$ cat src/rtl/mux_scan_n_pkg.sv
// Shared definitions for the N-channel registered scan multiplexer.
package mux_scan_n_pkg;

  // Encoding of the mode input.
  localparam logic MODE_MANUAL = 1'b0;
  localparam logic MODE_SCAN   = 1'b1;

  // Operating state, decoded each cycle from mode/hold.
  typedef enum logic [1:0] {
    ST_MANUAL = 2'd0,
    ST_SCAN   = 2'd1,
    ST_PAUSE  = 2'd2
  } state_e;

  // Width of a channel index for n channels; never less than one bit.
  function automatic int sel_width(input int n);
    return (n < 2) ? 1 : $clog2(n);
  endfunction

endpackage

$ cat src/rtl/mux_scan_n_dwell_timer.sv
// Dwell counter: counts enabled cycles and flags the last cycle of a dwell.
module dwell_timer #(
  parameter int DWELL = 4
) (
  input  logic clk,
  input  logic reset,
  input  logic en,
  input  logic clr,
  output logic tick
);

  localparam int CW = (DWELL > 1) ? $clog2(DWELL) : 1;
  localparam logic [CW-1:0] LAST = CW'(DWELL - 1);

  logic [CW-1:0] count_q;
  logic [CW-1:0] count_d;

  // Next count: clear wins, otherwise wrap at the end of a dwell while enabled.
  always_comb begin
    count_d = count_q;
    if (clr) begin
      count_d = '0;
    end else if (en) begin
      count_d = (count_q == LAST) ? '0 : count_q + 1'b1;
    end
  end

  // Count register.
  always_ff @(posedge clk) begin
    if (reset) begin
      count_q <= '0;
    end else begin
      count_q <= count_d;
    end
  end

  assign tick = en && (count_q == LAST);

endmodule

$ cat src/rtl/mux_scan_n.sv
// N-channel, W-bit registered multiplexer with manual select and
// round-robin auto-scan; reports the driven channel and pulses on changes.
module mux_scan_n
  import mux_scan_n_pkg::*;
#(
  parameter int W     = 8,
  parameter int N     = 4,
  parameter int DWELL = 4,
  parameter int SELW  = sel_width(N)
) (
  input  logic            clk,
  input  logic            reset,
  input  logic [N*W-1:0]  din,
  input  logic            mode,
  input  logic [SELW-1:0] sel,
  input  logic            hold,
  output logic [W-1:0]    dout,
  output logic [SELW-1:0] ch,
  output logic            ch_change
);

  localparam logic [SELW-1:0] LAST_CH = SELW'(N - 1);

  state_e          state;
  logic            tick;
  logic [SELW-1:0] ch_q;
  logic [SELW-1:0] ch_d;
  logic [W-1:0]    dout_q;
  logic [W-1:0]    dout_d;
  logic            ch_change_q;
  logic            ch_change_d;

  // State follows mode/hold in the same cycle, so it is a pure decode; the
  // only memory it needs (dwell count, channel) lives in the registers below.
  always_comb begin
    state = ST_MANUAL;
    if (mode == MODE_SCAN) begin
      state = hold ? ST_PAUSE : ST_SCAN;
    end
  end

  // Counter runs only in SCAN and is held at zero in MANUAL, so entering SCAN
  // always starts a full dwell and PAUSE resumes from the held count.
  dwell_timer #(
    .DWELL(DWELL)
  ) u_dwell (
    .clk  (clk),
    .reset(reset),
    .en   (state == ST_SCAN),
    .clr  (state == ST_MANUAL),
    .tick (tick)
  );

  // Next channel, its data and the change flag.
  always_comb begin
    ch_d = ch_q;
    unique case (state)
      ST_MANUAL: if (32'(sel) < 32'(N)) ch_d = sel;
      ST_SCAN:   if (tick) ch_d = (ch_q == LAST_CH) ? '0 : ch_q + 1'b1;
      default:   ch_d = ch_q;
    endcase
    dout_d = '0;
    for (int unsigned k = 0; k < N; k++) begin
      if (ch_d == SELW'(k)) dout_d = din[k*W +: W];
    end
    ch_change_d = (ch_d != ch_q);
  end

  // Output registers.
  always_ff @(posedge clk) begin
    if (reset) begin
      ch_q        <= '0;
      dout_q      <= '0;
      ch_change_q <= 1'b0;
    end else begin
      ch_q        <= ch_d;
      dout_q      <= dout_d;
      ch_change_q <= ch_change_d;
    end
  end

  assign dout      = dout_q;
  assign ch        = ch_q;
  assign ch_change = ch_change_q;

endmodule
$ cat config.mk
export PLATFORM = ihp-sg13g2
export DESIGN_NAME = mux_scan_n
export DESIGN_NICKNAME = d
export VERILOG_FILES = /design/src/rtl/mux_scan_n_pkg.sv /design/src/rtl/mux_scan_n_dwell_timer.sv /design/src/rtl/mux_scan_n.sv
export SDC_FILE = /design/constraint.sdc
export NUM_CORES = 1
export LEC_CHECK = 0
export ABC_AREA = 1
export BUFFER_PORTS_ARGS = -buffer_cell sg13g2_buf_4
export CAP_MARGIN = 20
export CORE_AREA = 18 18 81 84
export DETAILED_ROUTE_END_ITERATION = 10
export DIE_AREA = 0 0 99 102
export GPL_ROUTABILITY_DRIVEN = 0
export PLACE_DENSITY = 0.83
export SYNTH_ARGS = -nofsm -noshare
export SYNTH_HDL_FRONTEND = slang
export SYNTH_SLANG_ARGS = --single-unit
$ cat constraint.sdc
create_clock -name clk -period 1.65 [get_ports clk]
set_input_delay 0 -clock clk [delete_from_list [all_inputs] [get_ports clk]]
set_output_delay 0 -clock clk [all_outputs]
set_load 0.01 [all_outputs]
Word level (Yosys, flattened, before mapping):

Cells that the tools add are included.

* word-level logic and storage cells: 27
* output and inout port bits: 11
* bits of input ports: 38
* bits in registers: 13

* equality and inequality tests: 7
* reductions and logical operators: 4
* add/sub/neg operators: 2
* multiplexer cells: 10

Operators with widths (count)
* $mux W8: 4
* $mux W2: 5
* $eq A2 B2 Y1 const B: 4
* $add A2 B1 Y2 const B: 2
* $eq A2 B1 Y1 const B: 2
* $logic_not A2 Y1: 2
* $pmux W2 S2: 1
* $ne A2 B2 Y1: 1
* $reduce_or A2 Y1: 1
* $logic_and A1 B1 Y1: 1

Logic depth before layout (Yosys ltp):

Gate-level depths: netlist of the first run.

* depth in word-level cells: 11
* mapped depth: 12
* mapped depth without buffers: 11

Hierarchy:

A second synthesis of the first run with hierarchy kept.

* cells, all modules: 120
* area, all modules: 1571.3 µm²

Modules (own cells, without submodules)
* mux_scan_n: cells an instance 108, sequential area each 538.9 µm², area each 1382.6 µm², instances 1
* dwell_timer: cells an instance 12, sequential area each 98.0 µm², area each 188.7 µm², instances 1

Worst setup path before layout of the first run:

OpenSTA, ideal clock, no wires.

* path kind: reg2reg
* start point: register ch_q[0] (netlist: ch[0])
* end point: register dout_q[2] (netlist: dout[2])
* path buffers: 1
* stages on the path, launching flop included: 12
* arrival: 909 ps
* data required time: 1528 ps
* library setup time: 122 ps
* period minus slack after synthesis: 1032 ps
* setup slack: 618 ps
* path through: dfrbpq_1 -> inv_1 -> nor2_1 -> nand2_1 -> nand3_1 -> nand3_1 -> buf_8 -> nor2_2 -> nand2_1 -> nand2_1 -> nor2_1 -> nor2_1

* longest elaborated chain between the ends: 9
* elaborated cells on any way between the ends: 13
* those cells by class: 1 x add/sub; 4 x eq/ne; 7 x mux; 1 x reduce/logical

RTL lines
* start, declared: line mux_scan_n.sv:26 `logic [SELW-1:0] ch_q;`
* start signal, assigned: line mux_scan_n.sv:76 `ch_q <= ch_d;`
* $add A2 B1 Y2 or $eq A2 B2 Y1 (tied branches): line mux_scan_n.sv:59 `ST_SCAN: if (tick) ch_d = (ch_q == LAST_CH) ? '0 : ch_q + 1'b1;`
* $mux W2 (2 in a row): line mux_scan_n.sv:59
* $pmux W2 S2 *: line mux_scan_n.sv:57 `unique case (state)`
* $logic_not A2 Y1: line mux_scan_n.sv:64 `if (ch_d == SELW'(k)) dout_d = din[k*W +: W];`
* $mux W8 (3 in a row): line mux_scan_n.sv:64
* $mux W8 *: line mux_scan_n.sv:64
* end signal, assigned: line mux_scan_n.sv:77 `dout_q <= dout_d;`
* end, declared: line mux_scan_n.sv:28 `logic [W-1:0] dout_q;`

Mark *: on every way between the ends. The rest lies on a longest branch, timed or not.
A chain may end at the register's enable or synchronous reset.

Final worst setup path of the first run:

* start point: input port mode
* end point: register dout_q[5] (netlist: dout[5])

* longest elaborated chain between the ends: 10
* elaborated cells on any way between the ends: 14
* those cells by class: 4 x eq/ne; 7 x mux; 3 x reduce/logical

RTL lines
* start, declared: line mux_scan_n.sv:14 `input logic mode,`
* $mux W2 *: line mux_scan_n.sv:37 `if (mode == MODE_SCAN) begin`
* $eq A2 B1 Y1: line mux_scan_n.sv:49, mux_scan_n.sv:57
* $logic_and A1 B1 Y1: line mux_scan_n_dwell_timer.sv:37 `assign tick = en && (count_q == LAST);`
* $mux W2: line mux_scan_n.sv:59
* $pmux W2 S2 *: line mux_scan_n.sv:57
* $logic_not A2 Y1: line mux_scan_n.sv:64
* $mux W8 (3 in a row): line mux_scan_n.sv:64
* $mux W8 *: line mux_scan_n.sv:64

Marked as above.

==> results of run 1 <==
[worst max-delay path: stages]
cell and delay [ps]:
dlygate4sd3_1 370, buf_4 100, inv_8 30, nor2_2 40, nand2_2 50, nand2_2 70
nand2_2 40, nand2_2 80, buf_1 160, nor2_2 190, nand2_1 110, nand2_1 50
nor2_1 40, nor2_1 40
[layer usage]
metal / vias up / track usage [%]
Metal1: 537 / -
Metal4: 0 / 0
Metal2: 429 / 16.4
Metal5: - / 0
Metal3: 18 / 7.80
[state kept, by name, indices dropped and copies added, names as in the netlist]
signal / flops
u_dwell.count_q: 2
ch: 2
dout: 8
ch_change: 1
[cell type report]
type	count	share of cell area (%)
timing repair buffer	57	31.9
multi-input combinational	97	34.0
clock inverter	1	0.223
inverter	10	2.89
tie	13	3.86
sequential	13	26.0
clock buffer	3	1.11
[worst paths after layout]
path                                      endpoint          startpoint  cells after the start
worst max-delay path                       dout[5]                mode                     14
worst min-delay path            u_dwell.count_q[0]                hold                      4
worst max register to register             dout[5]               ch[0]                     11
worst min register to register  u_dwell.count_q[1]  u_dwell.count_q[1]                      2
[cell families after synthesis]
kind of cell,Yosys count,share of synthesized area [%]
and+or+nand+nor,93,47.6
buffers and inverters,14,10.4
DFF,13,38.7
AOI/OAI and AO/OA,3,1.98
other,1,0.441
xor gates and xnor gates,1,0.882
[repair_timing]
action / 4_1_cts / 5_1_grt
endpoints found under the hold margin: 5 / 0
resized for setup: 0 / 0
hold buffers: 2 / 0
[where the power goes]
group	internal (mW)	total [mW]	switching, mW
combinational	0.0913	0.165	0.0741
clock	0.0385	0.105	0.0664
sequential	0.449	0.455	0.00619
[placed cells by master, fill, tap and decap left out, drive strengths merged, types with 2 or more instances in the layout]
| master | count |
|---|---|
| a21oi | 3 |
| buf | 58 |
| nor3 | 3 |
| nand3 | 28 |
| tiehi | 13 |
| nor2b | 3 |
| nor2 | 25 |
| dfrbpq | 13 |
| dlygate4sd3 | 2 |
| inv | 11 |
| nand2 | 33 |
==> flow_metrics.py, run 1 <==
metrics = {
    "timing": {
        "rsz0062_at_grt": "no",
        "slew_viol_final": 0,
        "setup_viol": 0,
        "fin_crit_sh_pct": 79.8,
        "final-hold-violation-count": 0,
        "fin_hold_ws_ps": 74.6,
        "max_freq_mhz": 759,
        "setup_ws_ps": 333,
        "worst_pin_slew_ps": 203,
        "drv_fanout": 0,
        "slew_headroom_pct": 91.9,
        "fin_setup_tns_ps": 0,
        "final.min_clock_period_ps": 1320,
        "finClkSkew_ps": 0.751,
    },
    "floorplanning": {
        "io_pins": 49,
        "die_h_um": 102,
        "dieArea_sq_mm": 0.0101,
        "die_x_um": 99,
        "core_area_sq_mm": 0.00401,
        "start_util_pct": 41.0,
        "taps": 0,
        "num_rows": 17,
    },
    "power": {
        "power_density_mw_per_mm2": 297,
        "ir_drop_mv": 3.27,
        "total_power_mw": 0.726,
        "power.leakage_nw": 113,
    },
    "logic_synthesis": {
        "synth_top_area_share_pct": 38.7,
        "avgSynthCellArea_sq_um": 13.2,
        "ys_ff_latch": 13,
        "synthTopCellsByArea": "dfrbpq_1, nand3_1, nand2_1",
        "yosysSeqAreaShare_pct": 38.7,
        "synth_top_area_cell": "dfrbpq_1",
        "yosysWarnings": 1,
        "ys.flop_type": "dfrbpq_1",
        "netlist_top_cells_count": "nand2_1, nand3_1, nor2_1",
        "syn_inst": 125,
        "synth_area_sq_mm": 0.00165,
        "ys_types": 20,
    },
    "global_routing": {
        "grt_max_degree": 9,
        "grt_pass1_vias": 965,
        "grt_overflow": 0,
        "antenna_found_initial": 0,
        "grt_pass1_wl_um": 6390,
        "grt_usage_pct": 5.82,
    },
    "clock_tree": {
        "htree_levels": 1,
        "cts_tree": "done",
        "clk-insertion-delay-late_ps": 170,
        "path_clk_slew_ps": 80,
        "cts_root_buf": "buf_2",
        "cts_sinks": 13,
        "postCtsSetupBuffers": 0,
        "cts_inserted_buffers": 3,
        "clock_path_buffers": 2,
    },
    "drt": {
        "first_iter_violations": 47,
        "wl_metal2_um": 2480,
        "metal4_length_um": 78,
        "ant_nets": 0,
        "dr.pass1.iters": 4,
        "wl_per_cell_um": 21.0,
        "routed.top_layer": "Metal4",
        "vias_per_cell": 5.07,
        "routed_wl_um": 4070,
        "dr_wl_metal3_um": 1510,
        "drc": 0,
        "via_count": 984,
    },
    "layout": {
        "regArea_sq_um": 637,
        "n_antenna_cell": 0,
        "drive_gt1_share_pct": 34.0,
        "fin_nets": 233,
        "fin_cells": 194,
        "final_cell_area_sq_mm": 0.00245,
        "nFillCells": 234,
        "multi_input_area_sq_um": 831,
        "area_growth_pct": 48.6,
        "fin_util_pct": 61.0,
    },
    "placement": {
        "place_inst": 188,
        "place_area_sq_mm": 0.00238,
        "io_buffers": 48,
        "place_ws_ps": 414,
        "dp_hpwl_um": 3500,
    },
    "outcome": {
        "outcome": "completed",
    },
    "flow_run": {
        "maxCapViolations": 0,
    },
    "worst_setup_path": {
        "start_kind": "input port",
        "end_kind": "flip-flop",
        "reg2reg_slack_ps": 340,
        "path_max_fanout": 8,
        "required_ps": 1710,
        "arrival_ps": 1380,
        "critPathKind": "in -> reg",
    },
    "min_path": {
        "hp-class": "in -> reg",
    },
}
No activity file was read; power rests on OpenSTA's default activity.
==> run 2: changes to the inputs <==
--- a/config.mk
+++ b/config.mk
@@ -12,7 +12,7 @@
 export DETAILED_ROUTE_END_ITERATION = 10
 export DIE_AREA = 0 0 99 102
 export GPL_ROUTABILITY_DRIVEN = 0
-export PLACE_DENSITY = 0.83
+export PLACE_DENSITY = 0.86
 export SYNTH_ARGS = -nofsm -noshare
 export SYNTH_HDL_FRONTEND = slang
 export SYNTH_SLANG_ARGS = --single-unit
==> constraint.sdc (replaced) <==
create_clock -name clk -period 1.2 [get_ports clk]
set_input_delay 0 -clock clk [delete_from_list [all_inputs] [get_ports clk]]
set_output_delay 0 -clock clk [all_outputs]
set_load 0.01 [all_outputs]
==> flow_metrics.py, run 2 (synthesis results as in run 1) <==
metrics = {
    "global_routing": {
        "grt_pass1_vias": 1001,
        "grt_pass1_wl_um": 6570,
        "grt_usage_pct": 6.11,
        "grt_max_degree": 9,
        "grt_overflow": 0,
        "antenna_found_initial": 0,
    },
    "layout": {
        "regArea_sq_um": 642,
        "final_cell_mix": "buf_4, nand3_1, nand2_1, nor2_1, buf_1",
        "area_growth_pct": 59.3,
        "fin_nets": 247,
        "n_antenna_cell": 0,
        "final_common_cell": "buf_4",
        "nFillCells": 204,
        "drive_gt1_share_pct": 38.9,
        "final_cell_area_sq_mm": 0.00262,
        "fin_util_pct": 65.4,
        "largest_reg_flops": 8,
        "multi_input_area_sq_um": 849,
    },
    "outcome": {
        "outcome": "completed",
    },
    "floorplanning": {
        "io_pins": 49,
        "num_rows": 17,
        "core_area_sq_mm": 0.00401,
        "taps": 0,
        "dieArea_sq_mm": 0.0101,
        "start_util_pct": 41.0,
        "die_x_um": 99,
        "die_h_um": 102,
    },
    "clock_tree": {
        "cts_sinks": 13,
        "htree_levels": 1,
        "cts_tree": "done",
        "clock_path_buffers": 2,
        "cts_root_buf": "buf_2",
        "path_clk_slew_ps": 90,
        "cts_inserted_buffers": 3,
        "clk-insertion-delay-late_ps": 180,
    },
    "drt": {
        "via_count": 1057,
        "dr.pass1.iters": 4,
        "ant_nets": 0,
        "wl_per_cell_um": 21.7,
        "vias_per_cell": 5.08,
        "drc": 0,
        "first_iter_violations": 107,
        "routed_wl_um": 4520,
    },
    "placement": {
        "dp_hpwl_um": 3590,
        "place_area_sq_mm": 0.00240,
        "place_ws_ps": 23.4,
        "io_buffers": 48,
    },
    "timing": {
        "setup_viol": 0,
        "setup_ws_ps": 18.5,
        "slew_headroom_pct": 93.2,
        "fin_hold_ws_ps": 62.3,
        "drv_fanout": 0,
        "final.min_clock_period_ps": 1180,
        "max_freq_mhz": 846,
        "final-hold-violation-count": 0,
        "fin_crit_sh_pct": 98.5,
        "slew_viol_final": 0,
        "rsz0062_at_grt": "yes",
        "worst_pin_slew_ps": 170,
        "finClkSkew_ps": 12.1,
    },
    "min_path": {
        "whs_path_depth": 5,
        "hp-class": "in -> reg",
    },
    "power": {
        "total_power_mw": 1.03,
        "power.leakage_nw": 109,
        "power_density_mw_per_mm2": 394,
        "ir_drop_mv": 2.41,
    },
    "worst_setup_path": {
        "required_ps": 1250,
        "endpoint": "dout[7]",
        "reg2reg_slack_ps": 20,
        "start_kind": "flip-flop",
        "reg2reg_from": "u_dwell.count_q[1]",
        "reg2reg_to": "dout[7]",
        "arrival_ps": 1230,
        "r2r_cells": 11,
        "critPathKind": "reg -> reg",
        "crit_path_start": "u_dwell.count_q[1]",
        "path_max_fanout": 4,
        "end_kind": "flip-flop",
    },
    "flow_run": {
        "maxCapViolations": 0,
    },
}
==> run 2: changes by cell type in the layout (fill, tap and decap cells not counted), sizes merged <==
cell / change
dlygate4sd3: +1
buf: +13
==> run 2: worst min path at each step <==
| stage | from | end | slack [ps] |
|---|---|---|---|
| 6_report | din[5] | dout[5] | 60 |
| 5_1_grt | din[5] | dout[5] | 50 |
| 4_1_cts | din[5] | dout[5] | 60 |
| 3_5_place_dp | reset | ch[0] | 160 |
| 3_3_place_gp | reset | ch_change | 160 |
| 2_1_floorplan | mode | u_dwell.count_q[0] | 90 |
==> run 2: worst max-delay path, cell delays in order (launching register included) <==
cell	delay, ps
dfrbpq_2	220
nand2_2	70
inv_2	50
nand2_2	80
nor2_2	90
inv_2	30
nand3_1	80
buf_1	130
nand3_1	110
nand2_1	70
nor2_1	50
nor2b_1	70
==> run 2: cell type report <==
cell class / count / area share [%]
Inverter: 10 / 2.77
Timing Repair Buffer: 71 / 35.5
Sequential cell: 13 / 24.5
Tie cell: 13 / 3.60
Clock buffer: 3 / 1.04
Multi-Input combinational cell: 97 / 32.4
Clock inverter: 1 / 0.208
==> run 2: through the flow <==
| stage | setup TNS (ps) | instances |
|---|---|---|
| after floorplan | 0 | 137 |
| after global placement | 0 | 190 |
| after detailed placement | 0 | 190 |
| after CTS | 0 | 197 |
| after global routing | -278 | 208 |
| final | 0 | 208 |
==> run 2: layer usage <==
layer   up-vias  routed length, um  share of wire [%]  global-route usage (%)
Metal5        -                 12               0.27                       0
Metal4        2                356                7.9                       0
Metal3       46               1640                 36                    7.80
Metal2      446               2500                 55                    17.7
Metal1      563                  -                  -                       -
==> run 2: power by group <==
part	internal (mW)	switching (mW)	total [mW]
clock	0.0530	0.0942	0.147
sequential	0.618	0.00779	0.626
combinational	0.146	0.112	0.259
total	0.818	0.214	1.03
==> run 2: repair_timing <==
action / CTS / global route
hold endpoints to repair: 5 / 0
pin swaps: 1 / 9
gates resized for setup: 1 / 12
setup buffers: 0 / 11
hold buffers: 3 / 0
endpoints found under the setup margin: 1 / 9
